### src/rtl/mips_pipe_pkg.sv
// Shared pipeline types: stage occupancy states and the default bubble payload.
package mips_pipe_pkg;

    typedef enum logic [1:0] {
        ST_EMPTY = 2'd0,
        ST_HALF  = 2'd1,
        ST_FULL  = 2'd2
    } stage_state_e;

    // All-zero word shown on an empty stage; decodes as a MIPS NOP (sll $0,$0,0).
    localparam logic [63:0] NOP_INSN = 64'h0;

    localparam int FLUSH_CNT_W = 16;

    function automatic logic [1:0] state_count(stage_state_e s);
        return s;
    endfunction

endpackage

### src/rtl/pipe_slot.sv
// One pipeline entry register: load enable, synchronous clear, clear wins over load.
module pipe_slot #(
    parameter int W = 128
) (
    input  logic         clk,
    input  logic         srst,
    input  logic         load,
    input  logic         clear,
    input  logic [W-1:0] d,
    output logic [W-1:0] q
);
    logic [W-1:0] q_reg;

    always_ff @(posedge clk) begin
        if (srst || clear) begin
            q_reg <= '0;
        end else if (load) begin
            q_reg <= d;
        end
    end

    assign q = q_reg;
endmodule

### src/rtl/pipe_skid_stage.sv
// Two-entry skid stage: head slot drives the outputs, skid slot absorbs one extra
// entry so upstream ready depends only on registered state.
module pipe_skid_stage
    import mips_pipe_pkg::*;
#(
    parameter int                DATA_W  = 64,
    parameter int                PC_W    = 64,
    parameter logic [DATA_W-1:0] BUBBLE  = DATA_W'(NOP_INSN),
    parameter int                FLUSH_W = FLUSH_CNT_W
) (
    input  logic              p_clk,
    input  logic              p_reset,
    input  logic              p_in_valid,
    output logic              p_in_ready,
    input  logic [DATA_W-1:0] p_in_data,
    input  logic [PC_W-1:0]   p_in_pc,
    output logic              p_out_valid,
    input  logic              p_out_ready,
    output logic [DATA_W-1:0] p_out_data,
    output logic [PC_W-1:0]   p_out_pc,
    input  logic              p_stall,
    input  logic              p_flush,
    output logic [1:0]        p_occupancy,
    output logic [15:0]       p_flush_count
);
    localparam int                 SLOT_W    = DATA_W + PC_W;
    localparam logic [FLUSH_W-1:0] FLUSH_MAX = '1;

    stage_state_e       state_reg;
    logic               in_ready_reg;
    logic               out_valid_reg;
    logic [FLUSH_W-1:0] flush_cnt_reg;

    logic               push;
    logic               pop;
    logic               push_ok;
    logic               pop_ok;
    logic [FLUSH_W:0]   flush_sum;

    logic [SLOT_W-1:0]  slot_d    [2];
    logic               slot_load [2];
    logic [SLOT_W-1:0]  slot_q    [2];

    assign push    = p_in_valid & in_ready_reg;
    assign pop     = out_valid_reg & p_out_ready & ~p_stall;
    assign push_ok = push & ~p_flush;
    assign pop_ok  = pop & ~p_flush;

    // Slot 0 is the head, slot 1 the skid. FULL never pushes (ready is low).
    always_comb begin
        slot_d[0]    = {p_in_pc, p_in_data};
        slot_d[1]    = {p_in_pc, p_in_data};
        slot_load[0] = 1'b0;
        slot_load[1] = 1'b0;
        case (state_reg)
            ST_EMPTY: slot_load[0] = push_ok;
            ST_HALF: begin
                slot_load[0] = push_ok & pop_ok;
                slot_load[1] = push_ok & ~pop_ok;
            end
            ST_FULL: begin
                slot_d[0]    = slot_q[1];
                slot_load[0] = pop_ok;
            end
            default: ;
        endcase
    end

    genvar gi;
    generate
        for (gi = 0; gi < 2; gi++) begin : g_slot
            pipe_slot #(.W(SLOT_W)) u_slot (
                .clk   (p_clk),
                .srst  (p_reset),
                .load  (slot_load[gi]),
                .clear (p_flush),
                .d     (slot_d[gi]),
                .q     (slot_q[gi])
            );
        end
    endgenerate

    assign flush_sum = {1'b0, flush_cnt_reg} + (FLUSH_W + 1)'(state_count(state_reg));

    always_ff @(posedge p_clk) begin
        if (p_reset) begin
            state_reg     <= ST_EMPTY;
            in_ready_reg  <= 1'b1;
            out_valid_reg <= 1'b0;
            flush_cnt_reg <= '0;
        end else if (p_flush) begin
            state_reg     <= ST_EMPTY;
            in_ready_reg  <= 1'b1;
            out_valid_reg <= 1'b0;
            flush_cnt_reg <= flush_sum[FLUSH_W] ? FLUSH_MAX : flush_sum[FLUSH_W-1:0];
        end else begin
            case (state_reg)
                ST_EMPTY: begin
                    if (push) begin
                        state_reg     <= ST_HALF;
                        out_valid_reg <= 1'b1;
                    end
                end
                ST_HALF: begin
                    if (push && !pop) begin
                        state_reg    <= ST_FULL;
                        in_ready_reg <= 1'b0;
                    end else if (pop && !push) begin
                        state_reg     <= ST_EMPTY;
                        out_valid_reg <= 1'b0;
                    end
                end
                ST_FULL: begin
                    if (pop) begin
                        state_reg    <= ST_HALF;
                        in_ready_reg <= 1'b1;
                    end
                end
                default: begin
                    state_reg     <= ST_EMPTY;
                    in_ready_reg  <= 1'b1;
                    out_valid_reg <= 1'b0;
                end
            endcase
        end
    end

    assign p_in_ready    = in_ready_reg;
    assign p_out_valid   = out_valid_reg;
    assign p_occupancy   = state_count(state_reg);
    assign p_out_data    = (state_reg == ST_EMPTY) ? BUBBLE : slot_q[0][DATA_W-1:0];
    assign p_out_pc      = (state_reg == ST_EMPTY) ? '0 : slot_q[0][SLOT_W-1:DATA_W];
    assign p_flush_count = 16'(flush_cnt_reg);
endmodule

### config.mk
export PLATFORM = asap7
export DESIGN_NAME = pipe_skid_stage
export DESIGN_NICKNAME = d
export VERILOG_FILES = /design/src/rtl/mips_pipe_pkg.sv /design/src/rtl/pipe_slot.sv /design/src/rtl/pipe_skid_stage.sv
export SDC_FILE = /design/constraint.sdc
export NUM_CORES = 1
export LEC_CHECK = 0
export BUFFER_PORTS_ARGS = -buffer_cell BUFx3_ASAP7_75t_R
export CORE_AREA = 1 1 23.5 23.7
export CORNER = TC
export CTS_CLUSTER_SIZE = 25
export DETAILED_ROUTE_END_ITERATION = 7
export DIE_AREA = 0 0 24.5 24.7
export GPL_TIMING_DRIVEN = 0
export PLACE_DENSITY = 0.61
export RECOVER_POWER = 100
export SYNTH_ARGS = -nofsm -noshare
export SYNTH_HDL_FRONTEND = slang
export SYNTH_SLANG_ARGS = --single-unit
### constraint.sdc
# times in ps, capacitances in fF
create_clock -name p_clk -period 355 [get_ports p_clk]
set_input_delay 17.75 -clock p_clk [delete_from_list [all_inputs] [get_ports p_clk]]
set_output_delay 17.75 -clock p_clk [all_outputs]
set_load 3 [all_outputs]
## Word level (Yosys, flattened, before mapping)

Index checks and enable logic that the tools add are counted.

| storage, ports and cells | value |
|---|---|
| bits in read-only memories | 0 |
| memories kept | 0 |
| latch bits | 0 |
| RAM bits | 0 |
| register bits after elaboration | 276 |
| output and inout bits | 148 |

| cells by class | value |
|---|---|
| add/subtract/negate cells | 1 |
| $lt $le $gt $ge | 0 |
| reduce and logical (&&, ||, !) cells | 10 |
| equality and inequality tests | 8 |
| bitwise operators | 12 |
| shift operators | 0 |
| $mul | 0 |
| muxes and demuxes | 18 |
| div/mod/pow operators | 0 |

Operator list:

| cell | count |
|---|---|
| $mux 128 | 1 |
| $mux 64 | 2 |
| $add 16x2->17 | 1 |
| $mux 16 | 1 |
| $ne 2x2->1 const B | 5 |
| $pmux 1 s3 | 3 |
| $mux 2 | 4 |
| $and 1x1->1 | 7 |
| $mux 1 | 6 |
| $pmux 2 s3 | 1 |
| $reduce_and 3->1 | 2 |
| $not 1->1 | 5 |
| $reduce_and 4->1 | 1 |
| $ne 3x3->1 const B | 1 |
| $eq 2x1->1 const B | 1 |
| $eq 2x2->1 const B | 1 |
| $logic_and 1x1->1 | 2 |
| $logic_not 1->1 | 2 |
| $logic_not 2->1 | 1 |
| $reduce_or 2->1 | 1 |
| $logic_or 1x1->1 | 1 |

## Logic depth before layout (Yosys ltp)

Gate-level depths: netlist (run 1).

| logic depth | value |
|---|---|
| depth after elaboration | 6 |
| depth in mapped cells | 10 |

## By module

Synthesis (run 1) repeated with hierarchy kept, for this count alone.

| second synthesis, totals | value |
|---|---|
| cells, all modules | 1947 |
| area, all modules | 225.669 µm² |

By module, submodules not included:

| module | area each (µm²) | cells each | times used | sequential area each (µm²) |
|---|---|---|---|---|
| pipe_slot | 85.351 | 683 | 2 | 37.325 |
| pipe_skid_stage | 54.967 | 581 | 1 | 5.832 |

## Least setup slack after synthesis (run 1)

Ideal clock, no wire load.

| timing | value |
|---|---|
| path type | reg-to-reg |
| start | register state_reg[0], in the netlist p_occupancy[0] |
| end | register flush_cnt_reg[11], in the netlist p_flush_count[11] |
| stages on the path, launching flop included | 11 |
| setup time | 21.5 ps |
| path slack | -12.5 ps |
| arrival | 346.0 ps |
| buffers on the path | 3 |
| cells stage by stage | DFFHQNx1 -> BUFx3 -> OR2x2 -> BUFx2 -> FAx1 -> INVx1 -> OR5x1 -> OR4x2 -> OR2x6 -> BUFx12f -> AOI21x1 |

| on the way | value |
|---|---|
| longest elaborated chain between the ends | 2 |

Ends and longest elaborated chain:

| element | line | RTL |
|---|---|---|
| start, declared | pipe_skid_stage.sv:29 | `stage_state_e state_reg;` |
| start signal, assigned | pipe_skid_stage.sv:87 | `state_reg <= ST_EMPTY;` |
| start signal, assigned | pipe_skid_stage.sv:92 | `state_reg <= ST_EMPTY;` |
| start signal, assigned | pipe_skid_stage.sv:100 | `state_reg <= ST_HALF;` |
| $add 16x2->17 | pipe_skid_stage.sv:83 | `assign flush_sum = {1'b0, flush_cnt_reg} + (FLUSH_W + 1)'(state_count(state_reg));` |
| $mux 16 | pipe_skid_stage.sv:95 | `flush_cnt_reg <= flush_sum[FLUSH_W] ? FLUSH_MAX : flush_sum[FLUSH_W-1:0];` |
| end signal, assigned | pipe_skid_stage.sv:95 |  |
| end, declared | pipe_skid_stage.sv:32 | `logic [FLUSH_W-1:0] flush_cnt_reg;` |

Every way passes these cells.
A chain may end at the register's enable or synchronous reset.

## Worst setup path in the final report (run 1)

| timing | value |
|---|---|
| start | register state_reg[1], in the netlist p_occupancy[1] |
| end | register g_slot[1].u_slot.q_reg[34] |

| on the way | value |
|---|---|
| longest elaborated chain between the ends | 2 |

Ends and longest elaborated chain:

| element | line | RTL |
|---|---|---|
| $eq 2x1->1 | pipe_skid_stage.sv:55 | `case (state_reg)` |
| $mux 1 | pipe_skid_stage.sv:55 |  |
| end signal, assigned | pipe_slot.sv:16 | `q_reg <= '0;` |
| end signal, assigned | pipe_slot.sv:18 | `q_reg <= d;` |
| end, declared | pipe_slot.sv:12 | `logic [W-1:0] q_reg;` |

Every way passes these cells.

==> flow_summary.json, run 1 <==
{
  "outcome": "complete, no violations",
  "wl_mm": 5.420,
  "synth_nets": 1706,
  "final_nets": 2416,
  "ys_types": 29,
  "vias": 17232,
  "grt_pass1_vias": 15974,
  "postRouteAntennaNets": 0,
  "worstPathRequired_ps": 425,
  "initial_core_util_pct": 39.65,
  "drive_gt1_share_pct": 57.77,
  "clockBufferDepth": 3,
  "power.leakage_nw": 295.4,
  "synth_warnings": 1,
  "critPathSlowestCell": "DFFHQNx1",
  "worst_setup_path_end_kind": "register",
  "hold-worst-slack_ps": 3.509,
  "clkPwrFrac_pct": 37.2,
  "fmax_mhz": 2853,
  "fin_cells": 2456,
  "coreArea_sq_um": 503.4,
  "gp_congestion": 0.5529,
  "total_power_w": 0.001979,
  "r2r_cells": 9,
  "cellPowerDensity_nw_per_um2": 7458,
  "path_class": "register to register",
  "worst_slew_pin_slew_ps": 120.9,
  "multi_input_area_sq_um": 97.23,
  "hold_path_startpoint": "p_in_data[13]",
  "syn_area_sq_um": 199.6,
  "final_common_cell": "BUFx2",
  "swShare_pct": 23.76,
  "hpwl_mm": 3.766,
  "routedLengthm2_mm": 2.069,
  "portBuffers": 279,
  "finalHoldViolCount": 0,
  "drc_errors": 0,
  "slew_viol_final": 0,
  "layout.area.seq_sq_um": 80.48,
  "setup_viol": 0,
  "utilization_pct": 52.72,
  "grt-ovfl-total": 0,
  "dr.pass1.iters": 4,
  "syn2layout_area_growth_pct": 32.95,
  "p_int_w": 0.001509,
  "n_antenna_cell": 0,
  "power_frac_seq_pct": 48.5,
  "clock_skew_ps": 8.352,
  "syn_inst": 1571,
  "r2r_start": "p_occupancy[1]",
  "startpoint_type": "register",
  "clock_sinks": 276,
  "route.m3.wl_mm": 2.566,
  "clkLatencyLatePin_ps": 87,
  "reg2reg_slack_ps": 5,
  "cts_tree": "built",
  "dr_wl_m4_um": 586,
  "cts_root_buffer": "BUFx8",
  "grt_pass1_wl_mm": 8.267,
  "avgSynthCellArea_sq_um": 0.1271,
  "drt_iter0_markers": 392,
  "combinationalPowerShare_pct": 14.3,
  "largest_reg_flops": 256,
  "finalCriticalPeriod_ps": 350.5,
  "cts_max_level": 1,
  "ys_seq_elements": 276,
  "num-fill-cells": 2678,
  "grt_max_degree": 23,
  "rsz0062_at_grt": "yes",
  "crit_end": "g_slot[1].u_slot.q[34]",
  "synth_seq_area_share_pct": 40.32,
  "p_switching_w": 0.0004703,
  "row_count": 83,
  "io_pins": 282,
  "path_clk_slew_ps": 16,
  "via_per_inst": 7.016,
  "drv_cap": 0,
  "final_cell_mix": "BUFx2, DFFHQNx1, BUFx3, NAND2x1, OA211x2",
  "ir_drop_mv": 4.331,
  "crit_path_max_incr_delay_ps": 63,
  "grt_usage_pct": 10.48,
  "finalCritPeriodShare_pct": 98.72,
  "tns_ps": 0,
  "die_x_um": 24.50,
  "cp-startpoint": "p_occupancy[1]",
  "die_h_um": 24.70,
  "r2r-end": "g_slot[1].u_slot.q[34]",
  "cts_buffers": 17,
  "worstHoldPathType": "primary input to register",
  "dieArea_sq_um": 605.2,
  "cp_max_fo": 10,
  "maxSlewHeadroom_pct": 62.22,
  "crit_chain": "BUFx6f, INVx5, OR3x1, OR3x1, BUFx3, BUFx6f, NAND2x1, OA211x2, BUFx2",
  "worstPathArrival_ps": 421,
  "numPlacedInstances": 2016,
  "post_drt_wl_per_cell_um": 2.207
}
[cells in the mapped netlist]
cell / n / share of area [%]
MAJx2: 1 / 0.066
DFFHQNx1: 276 / 40
OR2x6: 1 / 0.088
AO21x1: 102 / 4.5
NAND2x1: 266 / 12
NOR2x1: 3 / 0.13
OR2x2: 3 / 0.13
BUFx4f: 2 / 0.12
INVx1: 152 / 3.3
OA211x2: 260 / 15
BUFx2: 102 / 3.7
FAx1: 1 / 0.10
OR5x1: 5 / 0.29
AND3x1: 3 / 0.13
INVx2: 1 / 0.029
INVx5: 1 / 0.051
XNOR2x2: 10 / 0.80
BUFx3: 21 / 0.92
OR3x1: 8 / 0.35
AND2x2: 131 / 5.7
AOI21x1: 14 / 0.82
OAI21x1: 4 / 0.23
OA21x2: 3 / 0.15
OR4x2: 1 / 0.058
BUFx12f: 1 / 0.13
AND4x1: 129 / 6.6
AO21x2: 30 / 1.5
BUFx6f: 36 / 2.6
OR4x1: 4 / 0.20
[cell families after synthesis]
family / count (synthesis) / share of synthesized area (%)
XOR/XNOR: 10 / 0.8034
AO/OA/AOI/OAI: 413 / 22.40
buffers and inverters: 316 / 10.93
AND/OR/NAND/NOR: 554 / 25.38
adder cells (fa/ha/maj): 2 / 0.1680
flip-flops: 276 / 40.32
[worst min path at each step]
| stage | to | slack [ps] | cells past startpoint |
|---|---|---|---|
| 4_1_cts | g_slot[0].u_slot.q[13] | 0.06 | 4 |
| 3_3_place_gp | p_flush_count[15] | 42 | 2 |
| 3_5_place_dp | p_flush_count[1] | 42 | 2 |
| 6_report | g_slot[0].u_slot.q[13] | 4 | 4 |
| 5_1_grt | g_slot[0].u_slot.q[19] | 0.5 | 4 |
| 2_1_floorplan | g_slot[1].u_slot.q[100] | 37 | 1 |
[timing repair]
action,CTS,global route
gates resized for setup,1,1
pin swaps,2,2
hold endpoints to repair,275,8
setup buffers,4,2
hold buffers,398,8
gates cloned,0,0
endpoints found under the setup margin,111,96
[layer usage]
metal,vias up,global-route usage [%]
M1,6790,-
M2,9155,24.49
M3,1087,20.88
M4,198,3.193
M5,2,2.574
M6,0,0
M7,-,0
[stage by stage]
| step | cell area [sq um] | worst slack, ps |
|---|---|---|
| 2_1_floorplan | 199.7 | 0.05451 |
| 3_3_place_gp | 229.0 | -14.93 |
| 3_5_place_dp | 229.0 | -14.43 |
| 4_1_cts | 265.4 | 1.620 |
| 5_1_grt | 265.4 | -5.633 |
| 6_report | 265.4 | 4.532 |
[power by group through the flow]
stage                     logic [W]  registers [W]  clock network, W
after global routing       0.000296       0.000958          0.000771
after CTS                  0.000282       0.000961          0.000743
after detailed placement   0.000223       0.000991                 0
after global placement     0.000222       0.000990                 0
final                      0.000283       0.000960          0.000737
after floorplan            0.000151       0.000990                 0
[worst max-delay path: cells and delay by family, from the launching register on]
kind,cells,cell delay (ps)
AO/OA/AOI/OAI,1,28
flip-flops,1,63
AND/OR/NAND/NOR,3,100
buffers and inverters,5,132
[cell type report]
class,instances,area share (%)
multi-input cells,979,36.63
plain buffers,162,5.603
clock inverters,1,0.02747
clock buffers,27,2.615
inverters,154,2.565
well taps,166,1.824
repair buffers,691,20.41
flip-flops and latches,276,30.32
(Power assumes the default switching activity.)
==> inputs of run 2 (changes only) <==
- BUFFER_PORTS_ARGS: -buffer_cell BUFx3_ASAP7_75t_R -> -buffer_cell BUFx2_ASAP7_75t_R
==> run 2 against run 1 <==
  * Non-clock buffer count is 4 higher
  * Critical path depth is 1 higher
  * Design area is 1.5% lower
  * Cell count is 0.20% higher
  * Sequential cell count stayed put
  * Clock power is 5.0% lower
  * Count of clock-buffer cells in the layout is 2 lower
  * Combinational power is 3% lower
  * Sequential share of layout area is 0.47 points higher
  * Critical endpoint is now p_flush_count[8]
  * Largest cell class unchanged
  * Largest power group unchanged
==> flow_summary.json, run 2 (synthesis gave the netlist of run 1 again) <==
{
  "outcome": "complete, no violations",
  "die_x_um": 24.50,
  "worstHoldPathType": "primary input to register",
  "gp_congestion": 0.5598,
  "dieArea_sq_um": 605.2,
  "grt_pass1_wl_mm": 8.325,
  "maxSlewHeadroom_pct": 63.63,
  "timing.final.ws_setup_ps": 4.177,
  "io_pins": 282,
  "grt_usage_pct": 10.59,
  "min_delay_path_depth": 4,
  "portBuffers": 279,
  "drc_errors": 0,
  "drv_cap": 0,
  "finalHoldViolCount": 0,
  "row_count": 83,
  "die_h_um": 24.70,
  "cp_num_cells": 10,
  "critPathSlowestCell": "OR5x1",
  "fmax_mhz": 2850,
  "cts_max_level": 1,
  "r2r_cells": 10,
  "clock_sinks": 276,
  "crit_path_max_incr_delay_ps": 61,
  "worst_slew_pin_slew_ps": 116.4,
  "crit_buf_inv": 3,
  "worst_setup_path_end_kind": "register",
  "initial_core_util_pct": 39.65,
  "cp-startpoint": "p_occupancy[0]",
  "num-fill-cells": 2661,
  "power.leakage_nw": 280.9,
  "postRouteAntennaNets": 0,
  "pre_cts_slack_ps": -15.05,
  "cts_buffers": 17,
  "startpoint_type": "register",
  "cts_root_buffer": "BUFx8",
  "total_power_w": 0.001934,
  "r2r_start": "p_occupancy[0]",
  "path_clk_slew_ps": 16,
  "cp_max_fo": 4,
  "clkLatencyLatePin_ps": 86,
  "worstPathArrival_ps": 421,
  "slew_viol_final": 0,
  "cellPowerDensity_nw_per_um2": 7400,
  "coreArea_sq_um": 503.4,
  "hpwl_mm": 3.753,
  "worstPathRequired_ps": 425,
  "crit_chain": "BUFx2, OR2x2, BUFx2, FAx1, BUFx3, NAND2x1, OR5x1, OR3x1, XNOR2x2, AOI21x1",
  "clockBufferDepth": 3,
  "final_cell_mix": "BUFx2, DFFHQNx1, NAND2x1, OA211x2, INVx1",
  "crit_top_cell": "BUFx2",
  "path_class": "register to register",
  "cp_top_family": "simple AND/OR/NAND/NOR gates",
  "final_common_cell": "BUFx2",
  "ir_drop_mv": 4.246,
  "drt_iter0_markers": 354,
  "finalCritPeriodShare_pct": 98.82,
  "tns_ps": 0,
  "grt_max_degree": 24,
  "via_per_inst": 6.957,
  "largest_reg_flops": 256,
  "clock_skew_ps": 7.305,
  "grt-ovfl-total": 0,
  "dr.pass1.iters": 3,
  "drive_gt1_share_pct": 57.86,
  "n_antenna_cell": 0,
  "post_drt_wl_per_cell_um": 2.223,
  "wl_mm": 5.470,
  "final_nets": 2420,
  "hold_path_startpoint": "p_in_pc[13]",
  "vias": 17121,
  "grt_pass1_vias": 15986,
  "syn2layout_area_growth_pct": 30.92,
  "setup_viol": 0,
  "finalCriticalPeriod_ps": 350.8,
  "cts_tree": "built"
}
run 2: final timing paths:
| check | end | slack [ps] |
|---|---|---|
| max | p_flush_count[8] | 4 |
| min | g_slot[1].u_slot.q[77] | 3 |
| max reg2reg | p_flush_count[8] | 4 |
| min reg2reg | p_flush_count[15] | 74 |
run 2: timing repair:
action	4_1_cts	5_1_grt
gates cloned	0	0
hold endpoints to repair	275	22
pin swaps	3	2
resized for setup	3	8
setup endpoints to repair	111	131
setup buffers	5	1
hold buffers	390	20
run 2: routing by layer:
layer | wire, um | global-route usage (%) | vias up
M1 | - | - | 6799
M2 | 2131 | 25.26 | 9120
M3 | 2633 | 21.20 | 1000
M4 | 529 | 2.806 | 202
M5 | 174 | 2.334 | 0
M6 | 0 | 0 | 0
M7 | 0 | 0 | -
run 2: per-stage QoR:
step / cell area, sq um / utilization (%) / instances / hold WS [ps]
2_1_floorplan: 199.7 / - / 1571 / 37.15
3_3_place_gp: 224.9 / 44.67 / 2016 / 41.77
3_5_place_dp: 224.9 / 44.67 / 2016 / 42.60
4_1_cts: 260.3 / 51.71 / 2440 / 0.03403
5_1_grt: 261.4 / 51.92 / 2461 / 0.03603
6_report: 261.4 / 51.92 / 2461 / 2.730
run 2: cell type report:
cell class,count,area [sq um],share of cell area [%]
tap,166,4.841,1.852
buffer,162,14.68,5.618
inverter,154,6.809,2.605
clock buffer,25,6.167,2.360
multi-input combinational,979,97.32,37.24
clock inverter,4,0.3645,0.1395
sequential,276,80.48,30.79
timing repair buffer,695,50.69,19.40
run 2: worst min-delay path, stage by stage:
cell	delay [ps]
BUFx2	15
BUFx2	19
BUFx2	19
OA211x2	30
run 2: power breakdown:
part / switching, W / total (W) / internal, W
logic: 0.000132 / 0.000275 / 0.000142
registers: 0.00000933 / 0.000959 / 0.000950
clock network: 0.000336 / 0.000700 / 0.000364
==> inputs of run 3 (changes only) <==
- PLACE_DENSITY: 0.61 -> default
- PLACE_DENSITY_LB_ADDON: default -> 0.1
==> run 3 against run 2 <==
  * Clock power fell by 3.4%
  * Highest routed layer unchanged
  * Hold slack got worse by 1.0 ps
  * Count of clock-buffer cells in the layout rose by 4
  * Critical path depth did not move
  * Sequential cell count did not move
  * Design area rose by 0.22%
==> flow_summary.json, run 3 (synthesis gave the netlist of run 1 again) <==
{
  "outcome": "complete, no violations",
  "grt_max_degree": 22,
  "vias": 17146,
  "numPlacedInstances": 2016,
  "p_int_w": 0.001445,
  "final_nets": 2423,
  "clock_sinks": 276,
  "grt_pass1_wl_mm": 8.373,
  "startpoint_type": "register",
  "largest_reg_flops": 256,
  "final_cell_mix": "BUFx2, DFFHQNx1, NAND2x1, OA211x2, INVx1",
  "dr.pass1.iters": 4,
  "via_per_inst": 6.959,
  "syn2layout_area_growth_pct": 31.22,
  "grt_usage_pct": 10.71,
  "cellPowerDensity_nw_per_um2": 7301,
  "cts_root_buffer": "BUFx8",
  "clkLatencyLatePin_ps": 87,
  "p_switching_w": 0.0004671,
  "ir_drop_mv": 3.492,
  "cts_buffers": 17,
  "initial_core_util_pct": 39.65,
  "row_count": 83,
  "cts_max_level": 1,
  "worst_setup_path_end_kind": "register",
  "postRouteAntennaNets": 0,
  "drv_cap": 0,
  "path_clk_slew_ps": 17,
  "post_drt_wl_per_cell_um": 2.246,
  "worstPathRequired_ps": 424,
  "clock_skew_ps": 7.842,
  "worst_slew_pin_slew_ps": 112.4,
  "fin_cells": 2464,
  "cp_max_fo": 10,
  "power_frac_seq_pct": 50.2,
  "wl_mm": 5.535,
  "path_class": "register to register",
  "slew_viol_final": 0,
  "drt_iter0_markers": 326,
  "cts_tree": "built",
  "combinationalPowerShare_pct": 14.5,
  "rsz0062_at_grt": "yes",
  "maxSlewHeadroom_pct": 64.87,
  "power.leakage_nw": 283.4,
  "clockBufferDepth": 3,
  "drc_errors": 0,
  "swShare_pct": 24.42,
  "die_h_um": 24.70,
  "portBuffers": 279,
  "die_x_um": 24.50,
  "grt_pass1_vias": 16179,
  "fmax_mhz": 2904,
  "finalHoldViolCount": 0,
  "drive_gt1_share_pct": 57.92,
  "coreArea_sq_um": 503.4,
  "io_pins": 282,
  "hpwl_mm": 3.776,
  "finalCriticalPeriod_ps": 344.3,
  "setup_viol": 0,
  "n_antenna_cell": 0,
  "grt-ovfl-total": 0,
  "gp_congestion": 0.5668,
  "worstHoldPathType": "primary input to register",
  "hold-worst-slack_ps": 1.727,
  "dieArea_sq_um": 605.2,
  "final_common_cell": "BUFx2",
  "finalCritPeriodShare_pct": 96.99,
  "clkPwrFrac_pct": 35.3,
  "worstPathArrival_ps": 413
}
-- run 3: worst paths after layout --
kind / start / to / slack [ps] / cells after the start
setup / recovery: p_occupancy[0] / p_flush_count[8] / 11 / 10
hold / removal: p_in_pc[36] / g_slot[0].u_slot.q[100] / 2 / 4
setup reg to reg: p_occupancy[0] / p_flush_count[8] / 11 / 10
hold reg to reg: p_in_ready / p_in_ready / 70 / 2
-- run 3: stage by stage --
step / area (sq um) / TNS [ps] / setup slack, ps / power, W / utilization [%]
after floorplan: 199.7 / 0 / 0.05451 / 0.001141 / -
after CTS: 260.7 / 0 / 0.05040 / 0.001918 / 51.78
after global routing: 261.9 / -8.389 / -0.9169 / 0.001959 / 52.03
after detailed placement: 224.9 / -194.0 / -18.85 / 0.001205 / 44.67
final: 261.9 / 0 / 10.69 / 0.001912 / 52.03
after global placement: 224.9 / -175.0 / -17.30 / 0.001204 / 44.67
-- run 3: power groups by stage --
stage / logic, W / clock network, W / registers [W]
after CTS: 0.000273 / 0.000684 / 0.000961
after global routing: 0.000290 / 0.000711 / 0.000958
after floorplan: 0.000151 / 0 / 0.000990
after detailed placement: 0.000214 / 0 / 0.000990
final: 0.000277 / 0.000676 / 0.000960
after global placement: 0.000214 / 0 / 0.000990
-- run 3: timing repair --
item	in CTS	in global routing
pin swaps	3	5
setup buffers	6	1
gates cloned	0	0
gates resized for setup	6	5
setup endpoints to repair	121	135
hold endpoints to repair	274	16
hold buffers	397	15
-- run 3: area by class of cell --
| cell class | count | area, sq um |
|---|---|---|
| Inverter | 154 | 6.809 |
| Tap cell | 166 | 4.841 |
| Sequential cell | 276 | 80.48 |
| Timing Repair Buffer | 698 | 50.99 |
| Multi-Input combinational cell | 979 | 97.32 |
| Fill cell | 2831 | 241.5 |
| Clock buffer | 29 | 6.197 |
| Buffer | 162 | 15.31 |
-- run 3: worst max-delay path, cell delays in order (launching register included) --
cell and delay, ps:
DFFHQNx1 53, BUFx6f 23, OR2x2 24, BUFx6f 18, FAx1 27, INVx1 14
OR5x1 45, OR4x2 53, OR2x6 32, BUFx12f 21, AOI21x1 12
-- run 3: metal layers --
layer / global-route usage, % / wire [um] / share of wire (%) / up-vias
M6: 0 / 0 / 0 / 0
M7: 0 / 0 / 0 / -
M4: 2.980 / 504 / 9.1 / 198
M1: - / - / - / 6805
M2: 24.78 / 2195 / 40 / 9225
M5: 2.840 / 213 / 3.8 / 0
M3: 21.62 / 2621 / 47 / 918
